### src/rtl/popcount_pkg.sv
// Shared types, default sizing and the saturating adder for the popcount sequencer.
package popcount_pkg;

  localparam int DATA_W_DEF  = 8;
  localparam int RES_W_DEF   = 4;
  localparam int TOTAL_W_DEF = 12;
  localparam int TIMEOUT_DEF = 64;

  typedef enum logic [1:0] {IDLE, RUN, DRAIN} seq_state_t;

  // Sum of two values clamped to the largest w-bit number (w <= 31).
  function automatic logic [31:0] sat_add(input logic [31:0] total,
                                          input logic [31:0] inc,
                                          input int unsigned w);
    logic [32:0] sum;
    logic [32:0] lim;
    sum = {1'b0, total} + {1'b0, inc};
    lim = (33'd1 << w) - 33'd1;
    return (sum > lim) ? lim[31:0] : sum[31:0];
  endfunction

endpackage

### src/rtl/watchdog_timer.sv
// Cycle counter that flags a stall once en has been held TIMEOUT cycles since the last clr.
module watchdog_timer
  import popcount_pkg::*;
#(
  parameter int TIMEOUT = TIMEOUT_DEF
) (
  input  logic clk,
  input  logic reset,
  input  logic clr,
  input  logic en,
  output logic timeout
);

  localparam int CW = $clog2(TIMEOUT + 1);

  logic [CW-1:0] cnt;

  // Count enabled cycles; parks at TIMEOUT-1 so timeout stays asserted until cleared.
  always_ff @(posedge clk or negedge reset) begin
    if (!reset)                                 cnt <= '0;
    else if (clr)                               cnt <= '0;
    else if (en && cnt != CW'(TIMEOUT - 1))     cnt <= cnt + CW'(1);
  end

  // Fires during the TIMEOUT-th enabled cycle, so the owner reacts on that edge.
  assign timeout = en && (cnt == CW'(TIMEOUT - 1));

endmodule

### src/rtl/popcount_sequencer.sv
// Feeds words one at a time to bit_counter, reports each result as a pulse and
// keeps a saturating running total. A watchdog aborts words whose done never toggles.
// RES_W must be wide enough that 2^RES_W > DATA_W.
module popcount_sequencer
  import popcount_pkg::*;
#(
  parameter int DATA_W  = DATA_W_DEF,
  parameter int RES_W   = RES_W_DEF,
  parameter int TOTAL_W = TOTAL_W_DEF,
  parameter int TIMEOUT = TIMEOUT_DEF
) (
  input  logic               clk,
  input  logic               reset,
  input  logic               in_valid,
  input  logic [DATA_W-1:0]  in_data,
  output logic               in_ready,
  input  logic               clear,
  output logic               cnt_start,
  output logic [DATA_W-1:0]  cnt_data,
  input  logic               cnt_done,
  input  logic [RES_W-1:0]   cnt_result,
  output logic               out_valid,
  output logic [RES_W-1:0]   out_count,
  output logic [TOTAL_W-1:0] total,
  output logic               error
);

  seq_state_t state;
  logic       wd_clr;
  logic       wd_en;
  logic       wd_to;

  assign in_ready = (state == IDLE);
  assign wd_en    = (state != IDLE);

  // Restart the watchdog on every edge that moves the FSM to a new state.
  always_comb begin
    wd_clr = 1'b0;
    case (state)
      IDLE:    wd_clr = in_valid;
      RUN:     wd_clr = cnt_done || wd_to;
      DRAIN:   wd_clr = !cnt_done || wd_to;
      default: wd_clr = 1'b1;
    endcase
  end

  watchdog_timer #(.TIMEOUT(TIMEOUT)) u_wd (
    .clk     (clk),
    .reset   (reset),
    .clr     (wd_clr),
    .en      (wd_en),
    .timeout (wd_to)
  );

  // Handshake FSM with registered outputs; a real done beats a same-cycle timeout,
  // and clear overrides any total/error update on the same edge.
  always_ff @(posedge clk or negedge reset) begin
    if (!reset) begin
      state     <= IDLE;
      cnt_start <= 1'b0;
      cnt_data  <= '0;
      out_valid <= 1'b0;
      out_count <= '0;
      total     <= '0;
      error     <= 1'b0;
    end else begin
      out_valid <= 1'b0;
      case (state)
        IDLE: begin
          if (in_valid) begin
            cnt_data  <= in_data;
            cnt_start <= 1'b1;
            state     <= RUN;
          end
        end
        RUN: begin
          if (cnt_done) begin
            out_count <= cnt_result;
            out_valid <= 1'b1;
            total     <= TOTAL_W'(sat_add(32'(total), 32'(cnt_result), TOTAL_W));
            cnt_start <= 1'b0;
            state     <= DRAIN;
          end else if (wd_to) begin
            error     <= 1'b1;
            cnt_start <= 1'b0;
            state     <= DRAIN;
          end
        end
        DRAIN: begin
          if (!cnt_done) begin
            state <= IDLE;
          end else if (wd_to) begin
            error <= 1'b1;
            state <= IDLE;
          end
        end
        default: begin
          cnt_start <= 1'b0;
          state     <= IDLE;
        end
      endcase
      if (clear) begin
        total <= '0;
        error <= 1'b0;
      end
    end
  end

endmodule

### config.mk
export PLATFORM = asap7
export DESIGN_NAME = popcount_sequencer
export DESIGN_NICKNAME = d
export VERILOG_FILES = /design/src/rtl/popcount_pkg.sv /design/src/rtl/watchdog_timer.sv /design/src/rtl/popcount_sequencer.sv
export SDC_FILE = /design/constraint.sdc
export NUM_CORES = 1
export LEC_CHECK = 0
export BUFFER_PORTS_ARGS = -buffer_cell BUFx2_ASAP7_75t_R
export CAP_MARGIN = 15
export CORE_ASPECT_RATIO = 0.5
export CORE_MARGIN = 1.5
export CORE_UTILIZATION = 29
export CORNER = TC
export DETAILED_ROUTE_END_ITERATION = 10
export MAX_ROUTING_LAYER = M5
export PLACE_DENSITY = 0.53
export SLEW_MARGIN = 20
export SYNTH_ARGS = -nofsm -noshare
export SYNTH_HDL_FRONTEND = slang
export SYNTH_SLANG_ARGS = --single-unit
export TNS_END_PERCENT = 10
### constraint.sdc
# times in ps, capacitances in fF
create_clock -name clk -period 439 [get_ports clk]
set_input_delay 109.75 -clock clk [delete_from_list [all_inputs] [get_ports clk]]
set_output_delay 109.75 -clock clk [all_outputs]
set_load 1 [all_outputs]
Word-level counts from Yosys, hierarchy flattened
Index checks and enable logic that the tools add are counted.
{"block": "totals", "regBits": 36, "in_bits": 17, "output_inout_bits": 28, "elab_cells": 62}
{"block": "op_classes", "n_addsub": 2, "order_cmp": 1, "eq_ne": 9, "muxes": 24, "bitwise_logic": 1, "n_reduce_logical": 17}
{"cell": "$mux W12", "count": 4}
{"cell": "$mux W7", "count": 2}
{"cell": "$add A12 B4 Y13", "count": 1}
{"cell": "$gt A13 B12 Y1 const B", "count": 1}
{"cell": "$ne A3 B3 Y1 const B", "count": 4}
{"cell": "$mux W2", "count": 5}
{"cell": "$mux W1", "count": 9}
{"cell": "$reduce_and A3 Y1", "count": 3}
{"cell": "$reduce_bool A2 Y1", "count": 4}
{"cell": "$add A7 B1 Y7 const B", "count": 1}
{"cell": "$eq A7 B6 Y1 const B", "count": 1}
{"cell": "$ne A7 B6 Y1 const B", "count": 1}
{"cell": "$pmux W1 S3", "count": 2}
{"cell": "$pmux W2 S3", "count": 1}
{"cell": "$reduce_and A2 Y1", "count": 3}
{"cell": "$reduce_bool A3 Y1", "count": 1}
{"cell": "$eq A2 B1 Y1 const B", "count": 1}
{"cell": "$eq A2 B2 Y1 const B", "count": 1}
{"cell": "$logic_and A1 B1 Y1", "count": 2}
{"cell": "$logic_not A2 Y1", "count": 1}
{"cell": "$logic_or A1 B1 Y1", "count": 2}
{"cell": "$ne A2 B2 Y1 const B", "count": 1}
{"cell": "$pmux W1 S2", "count": 1}
{"cell": "$logic_not A1 Y1", "count": 1}
{"cell": "$not A1 Y1", "count": 1}

Logic depth before layout (Yosys ltp)
Gate-level depths: netlist of run 1.
{"block": "depth", "ltp_word": 6, "depth_mapped": 10, "depth_no_buf": 10}

By module
Synthesis of run 1 repeated with hierarchy kept, for this count alone.
{"block": "hier_totals", "cells_unflattened": 210, "area_unflattened_um2": 29.320}
{"mod": "popcount_sequencer", "instances": 1, "cells_each": 174, "area_each_um2": 23.736, "seq_area_each_um2": 10.993}
{"mod": "watchdog_timer", "instances": 1, "cells_each": 36, "area_each_um2": 5.584, "seq_area_each_um2": 2.654}

Worst setup path after synthesis of run 1
No wires, ideal clock.
{"block": "synth_timing", "kind": "input port to flip-flop", "startpoint": "in cnt_result[0]", "endpoint": "reg total[11]", "setup_ps": 27.6, "t_arrival_ps": 361.3, "required_ps": 411.4, "slack_ps": 50.2, "path_stages": 9, "path_buffers": 0, "cell_sequence": "AND2x2 > INVx1 > FAx1 > OR2x2 > AO221x2 > NAND3x2 > OR5x1 > OR3x1 > AOI21x1"}
{"block": "synth_between", "elab_chain_cells": 6}
{"element": "start: declaration", "line": "popcount_sequencer.sv:21", "text": "input logic [RES_W-1:0] cnt_result,"}
{"element": "$add A12 B4 Y13 *", "line": "popcount_pkg.sv:17", "text": "sum = {1'b0, total} + {1'b0, inc};"}
{"element": "$gt A13 B12 Y1", "line": "popcount_pkg.sv:19", "text": "return (sum > lim) ? lim[31:0] : sum[31:0];"}
{"element": "$mux W12 *", "line": "popcount_pkg.sv:19"}
{"element": "$mux W12 *", "line": "popcount_sequencer.sv:77", "text": "if (cnt_done) begin"}
{"element": "$mux W12 *", "line": "popcount_sequencer.sv:68", "text": "case (state)"}
{"element": "$mux W12 *", "line": "popcount_sequencer.sv:102", "text": "if (clear) begin"}
{"element": "end signal: assignment", "line": "popcount_sequencer.sv:80", "text": "total <= TOTAL_W'(sat_add(32'(total), 32'(cnt_result), TOTAL_W));"}
{"element": "end: declaration", "line": "popcount_sequencer.sv:24", "text": "output logic [TOTAL_W-1:0] total,"}
Every way passes the cells marked *; elsewhere a longest branch is shown, timed or not. The select of a mux whose other input is x is not followed.
A chain may end at the register's enable or synchronous reset.

Worst setup path in the final report of run 1
{"block": "layout_timing", "startpoint": "reg total[0]", "endpoint": "reg total[11]"}
{"block": "layout_between", "elab_chain_cells": 6}
{"element": "$add A12 B4 Y13 *", "line": "popcount_pkg.sv:17"}
{"element": "$gt A13 B12 Y1", "line": "popcount_pkg.sv:19"}
{"element": "$mux W12 *", "line": "popcount_pkg.sv:19"}
{"element": "$mux W12 *", "line": "popcount_sequencer.sv:77"}
{"element": "$mux W12 *", "line": "popcount_sequencer.sv:68"}
{"element": "$mux W12 *", "line": "popcount_sequencer.sv:102"}
Marked as above.

==> metrics.txt, run 1 <==
# TYPE chip_impl_metric gauge
chip_impl_info{name="outcome",value="finished clean"} 1
chip_impl_metric{name="routed_wl",unit="um"} 558
chip_impl_metric{name="postSynthCellCount",unit=""} 196
chip_impl_metric{name="first_global_vias",unit=""} 1869
chip_impl_info{name="hold_class",value="reg -> reg"} 1
chip_impl_metric{name="switchingPower",unit="mW"} 0.123
chip_impl_metric{name="layout.filler_cells",unit=""} 472
chip_impl_metric{name="path_max_fanout",unit=""} 6
chip_impl_metric{name="post_route_cells_drive_above_1_share",unit="%"} 31.3
chip_impl_metric{name="max-slew-margin-rel",unit="%"} 47.2
chip_impl_metric{name="clock_period_minus_final_worst_setup_slack",unit="ps"} 373
chip_impl_info{name="critPathCaptureType",value="register"} 1
chip_impl_metric{name="via_per_inst",unit=""} 6.15
chip_impl_metric{name="power.leakage",unit="nW"} 22.9
chip_impl_metric{name="ys_types",unit=""} 35
chip_impl_metric{name="cellPowerDensity",unit="mW/mm^2"} 9770
chip_impl_metric{name="placement_rows",unit=""} 25
chip_impl_metric{name="insertedDiodeCount",unit=""} 0
chip_impl_metric{name="areaGrowthSynthToFinish",unit="%"} 24.4
chip_impl_metric{name="cts_inserted_buffers",unit=""} 5
chip_impl_metric{name="route.layer.m2.wl",unit="um"} 207
chip_impl_metric{name="placed_cell_area",unit="um^2"} 34.0
chip_impl_metric{name="worst_slew_pin_slew",unit="ps"} 169
chip_impl_metric{name="dp_hpwl",unit="um"} 415
chip_impl_metric{name="required",unit="ps"} 477
chip_impl_metric{name="fin_util",unit="%"} 37.4
chip_impl_metric{name="initial_cell_density_of_the_core",unit="%"} 30.0
chip_impl_info{name="reg2reg_to",value="total[11]$_DFFE_PN0P_"} 1
chip_impl_metric{name="drc",unit=""} 0
chip_impl_metric{name="worst_skew_pair_later_pin_latency",unit="ps"} 56
chip_impl_metric{name="min_delay_path_depth",unit=""} 1
chip_impl_metric{name="cell_internal_pwr",unit="mW"} 0.219
chip_impl_metric{name="max-vdd-ir-drop",unit="V"} 0.00189
chip_impl_metric{name="grt_first_pass_wirelength",unit="um"} 916
chip_impl_metric{name="die_area",unit="um^2"} 169
chip_impl_metric{name="wl_m3",unit="um"} 273
chip_impl_metric{name="fin_setup_tns",unit="ps"} 0
chip_impl_info{name="timing.hold.worst_endpoint",value="total[11]$_DFFE_PN0P_"} 1
chip_impl_metric{name="grt_use_total",unit="%"} 5.45
chip_impl_metric{name="mappedNetlistArea",unit="um^2"} 28.1
chip_impl_metric{name="holdBufCountCts",unit=""} 0
chip_impl_metric{name="worstRegToRegCells",unit=""} 10
chip_impl_info{name="critical_path_class",value="reg -> reg"} 1
chip_impl_metric{name="nNetsFinal",unit=""} 295
chip_impl_metric{name="die_width",unit="um"} 16.9
chip_impl_metric{name="clock_power_share",unit="%"} 22.3
chip_impl_metric{name="clock_sink_count",unit=""} 36
chip_impl_metric{name="fmax",unit="MHz"} 2680
chip_impl_metric{name="share_seq_of_total_power",unit="%"} 37.8
chip_impl_metric{name="finalWorstSetupSlack",unit="ps"} 65.6
chip_impl_metric{name="synth.avg_cell_area",unit="um^2"} 0.143
chip_impl_metric{name="ys.warnings.count",unit=""} 1
chip_impl_metric{name="floorplan.die.height",unit="um"} 9.96
chip_impl_metric{name="placeableCoreArea",unit="um^2"} 93.7
chip_impl_info{name="crit_path_start_kind",value="register"} 1
chip_impl_metric{name="worst_hold_slack",unit="ps"} 61.5
chip_impl_metric{name="fin_area",unit="um^2"} 35.0
chip_impl_metric{name="drt_first_iter_violations",unit=""} 64
chip_impl_metric{name="clock_tree.htree_level_count",unit=""} 2
chip_impl_metric{name="report.final.hold_viol_count",unit=""} 0
chip_impl_metric{name="area_of_combinational_cells_with_multiple_inputs",unit="um^2"} 12.1
chip_impl_info{name="maxUsedRoutingLayer",value="M5"} 1
chip_impl_metric{name="cts.repair.resized",unit=""} 0
chip_impl_metric{name="setup-violations-final",unit=""} 0
chip_impl_metric{name="maxCapViolations",unit=""} 0
chip_impl_metric{name="timing.clock.skew",unit="ps"} 2.91
chip_impl_metric{name="wl_m4",unit="um"} 29
chip_impl_metric{name="gp_routability_congestion",unit=""} 0.559
chip_impl_info{name="layout_commonest_cell",value="BUFx2"} 1
chip_impl_metric{name="grt_start_max_net_pins",unit=""} 37
chip_impl_metric{name="timing.critical_path.arrival",unit="ps"} 412
chip_impl_metric{name="post-cts-setup-buffers",unit=""} 0
chip_impl_metric{name="routedWlPerCell",unit="um"} 1.70
chip_impl_info{name="top_library_cells_by_usage_in_the_layout_fill_and_taps_aside",value="44 x BUFx2, 40 x INVx1, 36 x DFFASRHQNx1, 36 x TIEHIx1, 19 x AO21x1"} 1
chip_impl_info{name="cts_tree",value="built"} 1
chip_impl_metric{name="combinationalPowerShare",unit="%"} 39.9
chip_impl_metric{name="sw_frac_of_total",unit="%"} 36.1
chip_impl_metric{name="yosys_register_bits",unit=""} 36
chip_impl_metric{name="drt_first_pass_iters",unit=""} 4
chip_impl_metric{name="seq_area",unit="um^2"} 13.6
chip_impl_info{name="holdCritStartpoint",value="total[11]$_DFFE_PN0P_"} 1
chip_impl_metric{name="globalRoute.totalOverflow",unit=""} 0
chip_impl_metric{name="timing.final.crit_share",unit="%"} 85.1
chip_impl_info{name="rr_startpoint",value="total[0]$_DFFE_PN0P_"} 1
chip_impl_metric{name="synth_sequential_area_ratio",unit="%"} 48.5
chip_impl_metric{name="num_io_pins",unit=""} 45
chip_impl_metric{name="max-clock-path-buffers",unit=""} 2
chip_impl_info{name="cts-root-buf",value="BUFx4"} 1
chip_impl_info{name="grt_setup_unrepaired",value="no"} 1
chip_impl_metric{name="r2r_slack",unit="ps"} 66
chip_impl_metric{name="dp_slack",unit="ps"} 16.0
chip_impl_metric{name="timing.final.max_slew_violations",unit=""} 0
chip_impl_metric{name="io_buffer_count",unit=""} 44
chip_impl_metric{name="ant_nets",unit=""} 0
chip_impl_metric{name="route.vias.total",unit=""} 2016
chip_impl_metric{name="clkSlewWorstSetupHoldPaths",unit="ps"} 23
worst max path at each step:
stage                               from  slack [ps]                    end  depth (start not counted)
detailed placement         cnt_result[0]          16  total[11]$_DFFE_PN0P_                         10
global route        total[0]$_DFFE_PN0P_          52  total[11]$_DFFE_PN0P_                         10
finish              total[0]$_DFFE_PN0P_          66  total[11]$_DFFE_PN0P_                         10
floorplan                  cnt_result[0]          50  total[11]$_DFFE_PN0P_                          9
global placement           cnt_result[0]          18  total[11]$_DFFE_PN0P_                         10
CTS                 total[0]$_DFFE_PN0P_          66  total[11]$_DFFE_PN0P_                         10
kinds of logic after synthesis:
family | synth area share [%]
xor gates and xnor gates | 1.71
other | 0.156
AOI/OAI and AO/OA | 18.0
adders and majority gates | 0.726
buffers and inverters | 8.35
DFF | 48.5
and+or+nand+nor | 22.5
power groups by stage:
stage	registers [mW]	logic (mW)	clock network [mW]
after floorplan	0.130	0.102	0
after global placement	0.132	0.137	0
after detailed placement	0.131	0.138	0
after CTS	0.129	0.139	0.0781
after global routing	0.131	0.146	0.0813
final	0.129	0.137	0.0763
final cells by class:
type                    count  area share, %
clock buffers               7           2.63
clock inverters             1          0.292
inverters                  42           5.46
multi-input cells         111           34.5
flip-flops and latches     36           39.0
well taps                  50           4.17
tie cells                  36           4.50
repair buffers             45           9.42
registers in the layout, summed over array words and instances, names as in the netlist:
register,count
state,2
total,12
u_wd.cnt,7
out_count,4
cnt_start,1
out_valid,1
cnt_data,8
error,1
metal layers:
| layer | vias up | GRT usage [%] |
|---|---|---|
| M3 | 87 | 8.55 |
| M2 | 1121 | 8.37 |
| M7 | - | - |
| M6 | 0 | - |
| M4 | 44 | 1.37 |
| M1 | 764 | - |
| M5 | 0 | 2.22 |
stage by stage:
stage               power (mW)  std cells
global placement         0.269        320
floorplan                0.231        231
CTS                      0.346        328
global route             0.357        328
detailed placement       0.270        320
finish                   0.342        328
cells in the mapped netlist:
master       instances  area, um^2
NAND3x1              2       0.321
AO22x1               2       0.262
AND3x2               1       0.102
NAND3x2              1       0.292
AO21x1              19        1.66
AND5x1               2       0.233
AO31x2               1       0.233
NOR3x1               1       0.160
INVx2                1      0.0583
AOI21x1              2       0.233
OR3x1                6       0.525
AO221x2              1       0.160
FAx1                 1       0.204
BUFx2                6       0.437
DFFASRHQNx1         36        13.6
XOR2x2               1       0.160
OR3x2                1       0.102
OR4x1                3       0.306
AOI221x1             4       0.816
AOI211x1             3       0.525
OR2x4                1       0.117
NAND2x1              6       0.525
OA21x2               1       0.102
OA211x2              4       0.467
AND3x1              10       0.875
INVx1               40        1.75
XNOR2x2              2       0.321
OR5x1                2       0.233
TIEHIx1              1      0.0437
OR2x2                4       0.350
NOR2x1              12        1.05
AND2x2              13        1.14
OAI21x1              4       0.467
INVx5                1       0.102
OA22x2               1       0.146
worst max-delay path, stage by stage (launching register included):
cell and delay [ps]:
DFFASRHQNx1 66, INVx1 20, AND2x2 24, INVx1 12, FAx1 33, OR2x2 31
AO221x2 35, NAND3x2 17, OR5x1 66, OR3x1 37, AOI21x1 13
(Power assumes the default switching activity.)
==> run 2: changes to the inputs <==
- ABC_AREA: unset -> 1
- HOLD_SLACK_MARGIN: unset -> 12.0
==> metrics.txt, run 2 <==
# TYPE chip_impl_metric gauge
chip_impl_metric{name="io_buffer_count",unit=""} 44
chip_impl_metric{name="clkSlewWorstSetupHoldPaths",unit="ps"} 24
chip_impl_metric{name="synth_sequential_area_ratio",unit="%"} 44.2
chip_impl_metric{name="grt_first_pass_wirelength",unit="um"} 1010
chip_impl_metric{name="ys.warnings.count",unit=""} 1
chip_impl_metric{name="nNetsFinal",unit=""} 323
chip_impl_metric{name="clock_period_minus_final_worst_setup_slack",unit="ps"} 335
chip_impl_info{name="yosysTopAreaCell",value="DFFASRHQNx1"} 1
chip_impl_metric{name="timing.clock.skew",unit="ps"} 3.06
chip_impl_metric{name="worst_skew_pair_later_pin_latency",unit="ps"} 57
chip_impl_metric{name="insertedDiodeCount",unit=""} 0
chip_impl_metric{name="r2r_slack",unit="ps"} 104
chip_impl_info{name="holdCritStartpoint",value="cnt_start$_DFFE_PN0P_"} 1
chip_impl_metric{name="postSynthCellCount",unit=""} 225
chip_impl_info{name="postSynth.topFlopCell",value="DFFASRHQNx1"} 1
chip_impl_metric{name="post_route_cells_drive_above_1_share",unit="%"} 25.5
chip_impl_metric{name="dp_slack",unit="ps"} 63.5
chip_impl_info{name="outcome",value="finished clean"} 1
chip_impl_info{name="hold_class",value="reg -> reg"} 1
chip_impl_metric{name="cts.repair.resized",unit=""} 0
chip_impl_metric{name="power.leakage",unit="nW"} 25.4
chip_impl_info{name="setup.worst_path.start",value="total[0]$_DFFE_PN0P_"} 1
chip_impl_info{name="critical_path_class",value="reg -> reg"} 1
chip_impl_metric{name="setup-violations-final",unit=""} 0
chip_impl_metric{name="yosys.area.top_type_share",unit="%"} 44.2
chip_impl_metric{name="fin_area",unit="um^2"} 37.5
chip_impl_metric{name="via_per_inst",unit=""} 5.99
chip_impl_metric{name="clock_tree.htree_level_count",unit=""} 2
chip_impl_metric{name="floorplan.die.height",unit="um"} 10.3
chip_impl_metric{name="placeableCoreArea",unit="um^2"} 102
chip_impl_metric{name="synth.avg_cell_area",unit="um^2"} 0.137
chip_impl_metric{name="post-cts-setup-buffers",unit=""} 0
chip_impl_metric{name="grt_use_total",unit="%"} 5.55
chip_impl_info{name="post_synth_main_area_contributors",value="DFFASRHQNx1 44%, NAND2x1 5.9%, AND3x1 5.7%"} 1
chip_impl_info{name="critPathCaptureType",value="register"} 1
chip_impl_metric{name="required",unit="ps"} 477
chip_impl_metric{name="timing.final.crit_share",unit="%"} 76.3
chip_impl_info{name="cts_tree",value="built"} 1
chip_impl_info{name="reg2reg_to",value="total[4]$_DFFE_PN0P_"} 1
chip_impl_metric{name="holdBufCountCts",unit=""} 0
chip_impl_metric{name="total_power",unit="mW"} 0.333
chip_impl_metric{name="globalRoute.totalOverflow",unit=""} 0
chip_impl_metric{name="ant_nets",unit=""} 0
chip_impl_metric{name="routedWlPerCell",unit="um"} 1.70
chip_impl_metric{name="largest_reg_flops",unit=""} 12
chip_impl_metric{name="cts_inserted_buffers",unit=""} 5
chip_impl_metric{name="mappedNetlistArea",unit="um^2"} 30.9
chip_impl_metric{name="timing.final.max_slew_violations",unit=""} 0
chip_impl_metric{name="max-clock-path-buffers",unit=""} 2
chip_impl_metric{name="max-slew-margin-rel",unit="%"} 49.2
chip_impl_metric{name="maxCapViolations",unit=""} 0
chip_impl_metric{name="fin_setup_tns",unit="ps"} 0
chip_impl_info{name="cts-root-buf",value="BUFx4"} 1
chip_impl_metric{name="die_area",unit="um^2"} 181
chip_impl_info{name="top_library_cells_by_usage_in_the_layout_fill_and_taps_aside",value="44 x BUFx2, 38 x INVx1, 36 x DFFASRHQNx1, 36 x TIEHIx1, 21 x NAND2x1"} 1
chip_impl_metric{name="clock_sink_count",unit=""} 36
chip_impl_metric{name="layout.filler_cells",unit=""} 520
chip_impl_info{name="netlist_top_cells_count",value="38 x INVx1, 36 x DFFASRHQNx1, 21 x NAND2x1, 20 x AND3x1, 17 x NOR2x1"} 1
chip_impl_metric{name="dp_hpwl",unit="um"} 471
chip_impl_metric{name="drt_first_pass_iters",unit=""} 3
chip_impl_metric{name="yosys_register_bits",unit=""} 36
chip_impl_metric{name="num_io_pins",unit=""} 45
chip_impl_info{name="rr_startpoint",value="total[0]$_DFFE_PN0P_"} 1
chip_impl_metric{name="areaGrowthSynthToFinish",unit="%"} 21.2
chip_impl_metric{name="timing.critical_path.arrival",unit="ps"} 373
chip_impl_metric{name="drc",unit=""} 0
chip_impl_metric{name="initial_cell_density_of_the_core",unit="%"} 30.2
chip_impl_info{name="yosysMostFrequentCell",value="INVx1"} 1
chip_impl_metric{name="placed_cell_area",unit="um^2"} 36.6
chip_impl_metric{name="path_max_fanout",unit=""} 10
chip_impl_metric{name="ys_types",unit=""} 27
chip_impl_metric{name="worst_slew_pin_slew",unit="ps"} 163
chip_impl_metric{name="route.vias.total",unit=""} 2143
chip_impl_info{name="crit_path_start_kind",value="register"} 1
chip_impl_metric{name="cellPowerDensity",unit="mW/mm^2"} 8890
chip_impl_metric{name="asyncSetResetFlopFracSynth",unit="%"} 100
chip_impl_metric{name="gp_routability_congestion",unit=""} 0.588
chip_impl_info{name="crit_end",value="total[4]$_DFFE_PN0P_"} 1
chip_impl_metric{name="drt_first_iter_violations",unit=""} 30
chip_impl_info{name="layout_commonest_cell",value="BUFx2"} 1
chip_impl_metric{name="report.final.hold_viol_count",unit=""} 0
chip_impl_metric{name="grt_start_max_net_pins",unit=""} 37
chip_impl_metric{name="finalWorstSetupSlack",unit="ps"} 104
chip_impl_metric{name="placement_rows",unit=""} 26
chip_impl_metric{name="die_width",unit="um"} 17.6
chip_impl_metric{name="fin_util",unit="%"} 36.6
chip_impl_metric{name="fmax",unit="MHz"} 2990
chip_impl_metric{name="worstRegToRegCells",unit=""} 9
chip_impl_metric{name="first_global_vias",unit=""} 2104
chip_impl_info{name="layout_top_registers",value="total: 12 flops, cnt_data: 8 flops, u_wd.cnt: 7 flops"} 1
chip_impl_metric{name="max-vdd-ir-drop",unit="V"} 0.00278
chip_impl_metric{name="routed_wl",unit="um"} 608
chip_impl_info{name="grt_setup_unrepaired",value="no"} 1
chip_impl_info{name="regMostFlops",value="total"} 1
[run 2: critical path, cell delays in order (launching register included)]
cell	delay, ps
DFFASRHQNx1	74
INVx1	22
NAND2x1	20
FAx1	35
OAI21x1	23
AOI21x1	37
AND3x1	35
BUFx3	36
NOR2x1	19
OAI22x1	14
[run 2: stage by stage]
| step | instances | hold WS [ps] |
|---|---|---|
| CTS | 358 | 56.9 |
| global placement | 350 | 57.5 |
| detailed placement | 350 | 57.6 |
| floorplan | 260 | 55.2 |
| finish | 358 | 56.6 |
| global route | 358 | 58.3 |
[run 2: cell families (layout without fill, tap and decap cells)]
family                     Yosys count  after routing  synth area share [%]
and+or+nand+nor                     78             78                  23.5
adders and majority gates            1              1                 0.661
xor gates and xnor gates             7              7                  3.63
DFF                                 36             36                  44.2
AOI/OAI and AO/OA                   52             52                  19.4
other                                1             36                 0.142
buffers and inverters               50             96                  8.45
[run 2: how the worst min path moves through the flow]
| stage | end | slack (ps) | cells after the start |
|---|---|---|---|
| finish | cnt_start$_DFFE_PN0P_ | 57 | 1 |
| global route | total[11]$_DFFE_PN0P_ | 58 | 1 |
| floorplan | cnt_start$_DFFE_PN0P_ | 55 | 1 |
| CTS | cnt_start$_DFFE_PN0P_ | 57 | 1 |
| detailed placement | cnt_start$_DFFE_PN0P_ | 58 | 1 |
| global placement | cnt_start$_DFFE_PN0P_ | 57 | 1 |
[run 2: metal layers]
metal / track usage, % / vias to the layer above / routed length, um
M1: - / 843 / -
M2: 9.46 / 1184 / 250
M3: 7.86 / 75 / 285
M4: 1.33 / 41 / 23
M5: 2.36 / 0 / 48
M6: - / 0 / 0
M7: - / - / 0
[run 2: area by class of cell]
| class | count | area (um^2) | share of cell area (%) |
|---|---|---|---|
| clock buffers | 6 | 0.714 | 1.91 |
| clock inverters | 2 | 0.160 | 0.428 |
| inverters | 43 | 1.95 | 5.22 |
| multi-input cells | 138 | 14.6 | 39.0 |
| flip-flops and latches | 36 | 13.6 | 36.4 |
| well taps | 52 | 1.52 | 4.05 |
| tie cells | 36 | 1.57 | 4.20 |
| repair buffers | 45 | 3.30 | 8.80 |
[run 2: report_power, final]
part | switching, mW | internal (mW) | total, mW
clock | 0.0362 | 0.0322 | 0.0684
combinational | 0.0798 | 0.0613 | 0.141
sequential | 0.0159 | 0.108 | 0.123
==> run 3: changes to the inputs <==
- clock period: 439 -> 340 ps (I/O delays scaled with it)
==> metrics.txt, run 3 (synthesized netlist as in run 2, its figures left out) <==
# TYPE chip_impl_metric gauge
chip_impl_info{name="cts-root-buf",value="BUFx4"} 1
chip_impl_metric{name="grt_start_max_net_pins",unit=""} 37
chip_impl_metric{name="max-clock-path-buffers",unit=""} 2
chip_impl_metric{name="dp_slack",unit="ps"} 18.6
chip_impl_info{name="worst_path_most_repeated_cell",value="NAND2x1"} 1
chip_impl_metric{name="finalNonFillerCells",unit=""} 361
chip_impl_metric{name="post-cts-setup-buffers",unit=""} 0
chip_impl_info{name="cts_tree",value="built"} 1
chip_impl_metric{name="cellPowerDensity",unit="mW/mm^2"} 11400
chip_impl_metric{name="timing.clock.skew",unit="ps"} 2.66
chip_impl_metric{name="holdBufCountCts",unit=""} 0
chip_impl_metric{name="maxCapViolations",unit=""} 0
chip_impl_metric{name="cts.repair.resized",unit=""} 0
chip_impl_metric{name="placed_cells",unit=""} 353
chip_impl_metric{name="timing.critical_path.depth",unit=""} 10
chip_impl_metric{name="worst_skew_pair_later_pin_latency",unit="ps"} 56
chip_impl_metric{name="nNetsFinal",unit=""} 326
chip_impl_metric{name="die_width",unit="um"} 17.6
chip_impl_metric{name="max-slew-margin-rel",unit="%"} 49.9
chip_impl_metric{name="dp_hpwl",unit="um"} 477
chip_impl_metric{name="post_route_cells_drive_above_1_share",unit="%"} 26.2
chip_impl_metric{name="gp_routability_congestion",unit=""} 0.590
chip_impl_metric{name="report.final.hold_viol_count",unit=""} 0
chip_impl_metric{name="clock_period_minus_final_worst_setup_slack",unit="ps"} 304
chip_impl_info{name="hold_class",value="in -> reg"} 1
chip_impl_metric{name="timing.critical_path.arrival",unit="ps"} 340
chip_impl_metric{name="timing.final.crit_share",unit="%"} 89.5
chip_impl_metric{name="clock_sink_count",unit=""} 36
chip_impl_metric{name="seq_area",unit="um^2"} 13.6
chip_impl_info{name="setup.worst_path.start",value="total[0]$_DFFE_PN0P_"} 1
chip_impl_metric{name="route.vias.total",unit=""} 2214
chip_impl_metric{name="placed_cell_area",unit="um^2"} 36.8
chip_impl_metric{name="fin_setup_tns",unit="ps"} 0
chip_impl_metric{name="layout.filler_cells",unit=""} 499
chip_impl_info{name="layout_commonest_cell",value="BUFx2"} 1
chip_impl_metric{name="placement_rows",unit=""} 26
chip_impl_info{name="critical-path-top-delay-family",value="flip-flops"} 1
chip_impl_info{name="regMostFlops",value="total"} 1
chip_impl_metric{name="num_io_pins",unit=""} 45
chip_impl_info{name="layout_top_registers",value="total: 12 flops, cnt_data: 8 flops, u_wd.cnt: 7 flops"} 1
chip_impl_metric{name="worst_slew_pin_slew",unit="ps"} 160
chip_impl_metric{name="io_buffer_count",unit=""} 44
chip_impl_metric{name="insertedDiodeCount",unit=""} 0
chip_impl_metric{name="clkSlewWorstSetupHoldPaths",unit="ps"} 23
chip_impl_info{name="holdCritStartpoint",value="clear"} 1
chip_impl_metric{name="areaGrowthSynthToFinish",unit="%"} 22.1
chip_impl_metric{name="via_per_inst",unit=""} 6.13
chip_impl_info{name="crit_chain",value="INVx1 -> NAND2x1 -> FAx1 -> OAI21x1 -> AOI21x1 -> BUFx3 -> NAND2x1 -> NAND2x1 -> AOI21x1 -> OAI21x1"} 1
chip_impl_info{name="critPathCaptureType",value="register"} 1
chip_impl_metric{name="placeableCoreArea",unit="um^2"} 102
chip_impl_metric{name="cell_internal_pwr",unit="mW"} 0.261
chip_impl_metric{name="critical_path.n_buffers_inverters",unit=""} 2
chip_impl_metric{name="routed_wl",unit="um"} 612
chip_impl_metric{name="timing.final.max_slew_violations",unit=""} 0
chip_impl_metric{name="routedWlPerCell",unit="um"} 1.70
chip_impl_info{name="top_library_cells_by_usage_in_the_layout_fill_and_taps_aside",value="44 x BUFx2, 38 x INVx1, 36 x DFFASRHQNx1, 36 x TIEHIx1, 21 x NAND2x1"} 1
chip_impl_metric{name="fmax",unit="MHz"} 3290
chip_impl_info{name="cpMaxStageDelayCell",value="DFFASRHQNx1"} 1
chip_impl_metric{name="largest_reg_flops",unit=""} 12
chip_impl_metric{name="switchingPower",unit="mW"} 0.171
chip_impl_metric{name="worstRegToRegCells",unit=""} 10
chip_impl_metric{name="floorplan.die.height",unit="um"} 10.3
chip_impl_metric{name="sw_frac_of_total",unit="%"} 39.6
chip_impl_metric{name="grt_use_total",unit="%"} 5.54
chip_impl_metric{name="cts_inserted_buffers",unit=""} 5
chip_impl_metric{name="combinationalPowerShare",unit="%"} 42.8
chip_impl_metric{name="worst_hold_slack",unit="ps"} 41.1
chip_impl_metric{name="clock_power_share",unit="%"} 20.3
chip_impl_metric{name="die_area",unit="um^2"} 181
chip_impl_metric{name="drt_first_pass_iters",unit=""} 2
chip_impl_info{name="grt_setup_unrepaired",value="no"} 1
chip_impl_metric{name="finalWorstSetupSlack",unit="ps"} 35.8
chip_impl_metric{name="drc",unit=""} 0
chip_impl_metric{name="setup-violations-final",unit=""} 0
chip_impl_metric{name="share_seq_of_total_power",unit="%"} 36.9
chip_impl_info{name="critical_path_class",value="reg -> reg"} 1
chip_impl_metric{name="min_delay_path_depth",unit=""} 2
chip_impl_metric{name="path_max_fanout",unit=""} 6
chip_impl_metric{name="ant_nets",unit=""} 0
chip_impl_info{name="rr_startpoint",value="total[0]$_DFFE_PN0P_"} 1
chip_impl_metric{name="power.leakage",unit="nW"} 25.9
chip_impl_metric{name="initial_cell_density_of_the_core",unit="%"} 30.2
chip_impl_metric{name="globalRoute.totalOverflow",unit=""} 0
chip_impl_metric{name="fin_util",unit="%"} 36.9
chip_impl_metric{name="area_of_combinational_cells_with_multiple_inputs",unit="um^2"} 14.6
chip_impl_metric{name="grt_first_pass_wirelength",unit="um"} 1000
chip_impl_metric{name="fin_area",unit="um^2"} 37.7
chip_impl_metric{name="drt_first_iter_violations",unit=""} 62
chip_impl_metric{name="first_global_vias",unit=""} 2113
chip_impl_metric{name="clock_tree.htree_level_count",unit=""} 2
chip_impl_metric{name="required",unit="ps"} 376
chip_impl_metric{name="critical-path-max-stage-delay",unit="ps"} 73
chip_impl_metric{name="max-vdd-ir-drop",unit="V"} 0.00359
chip_impl_info{name="outcome",value="finished clean"} 1
chip_impl_info{name="crit_path_start_kind",value="register"} 1
chip_impl_metric{name="total_power",unit="mW"} 0.431
## run 3: cell count changes in the layout (fill, tap and decap cells not counted)
cell / before / now
BUFx3: 1 / 4
## run 3: power groups by stage
stage / Combinational (mW) / Clock (mW) / Sequential [mW]
6_report: 0.185 / 0.0876 / 0.159
4_1_cts: 0.187 / 0.0896 / 0.159
5_1_grt: 0.196 / 0.0939 / 0.161
3_5_place_dp: 0.187 / 0 / 0.162
3_3_place_gp: 0.185 / 0 / 0.162
2_1_floorplan: 0.139 / 0 / 0.160
## run 3: worst paths after layout
path                                            end  slack, ps
max                            total[8]$_DFFE_PN0P_         36
min                           total[11]$_DFFE_PN0P_         41
max reg2reg                    total[8]$_DFFE_PN0P_         36
min reg2reg                   cnt_start$_DFFE_PN0P_         57
max in group asynchronous  out_count[0]$_DFFE_PN0P_        254
min in group asynchronous   u_wd.cnt[4]$_DFFE_PN0P_         54
## run 3: metal layers
metal  part of all wire [%]  wire [um]  GRT usage (%)
M3                       46        283           7.81
M5                      7.0         43           2.12
M7                        0          0              -
M6                        0          0              -
M4                      5.4         33           1.31
M2                       41        251           9.74
## run 3: final cells by class
class / instances / share of cell area [%]
Multi-Input combinational cell: 138 / 38.7
Inverter: 43 / 5.18
Timing Repair Buffer: 48 / 9.43
Clock buffer: 6 / 1.89
Tap cell: 52 / 4.02
Clock inverter: 2 / 0.425
Sequential cell: 36 / 36.2
Tie cell: 36 / 4.17
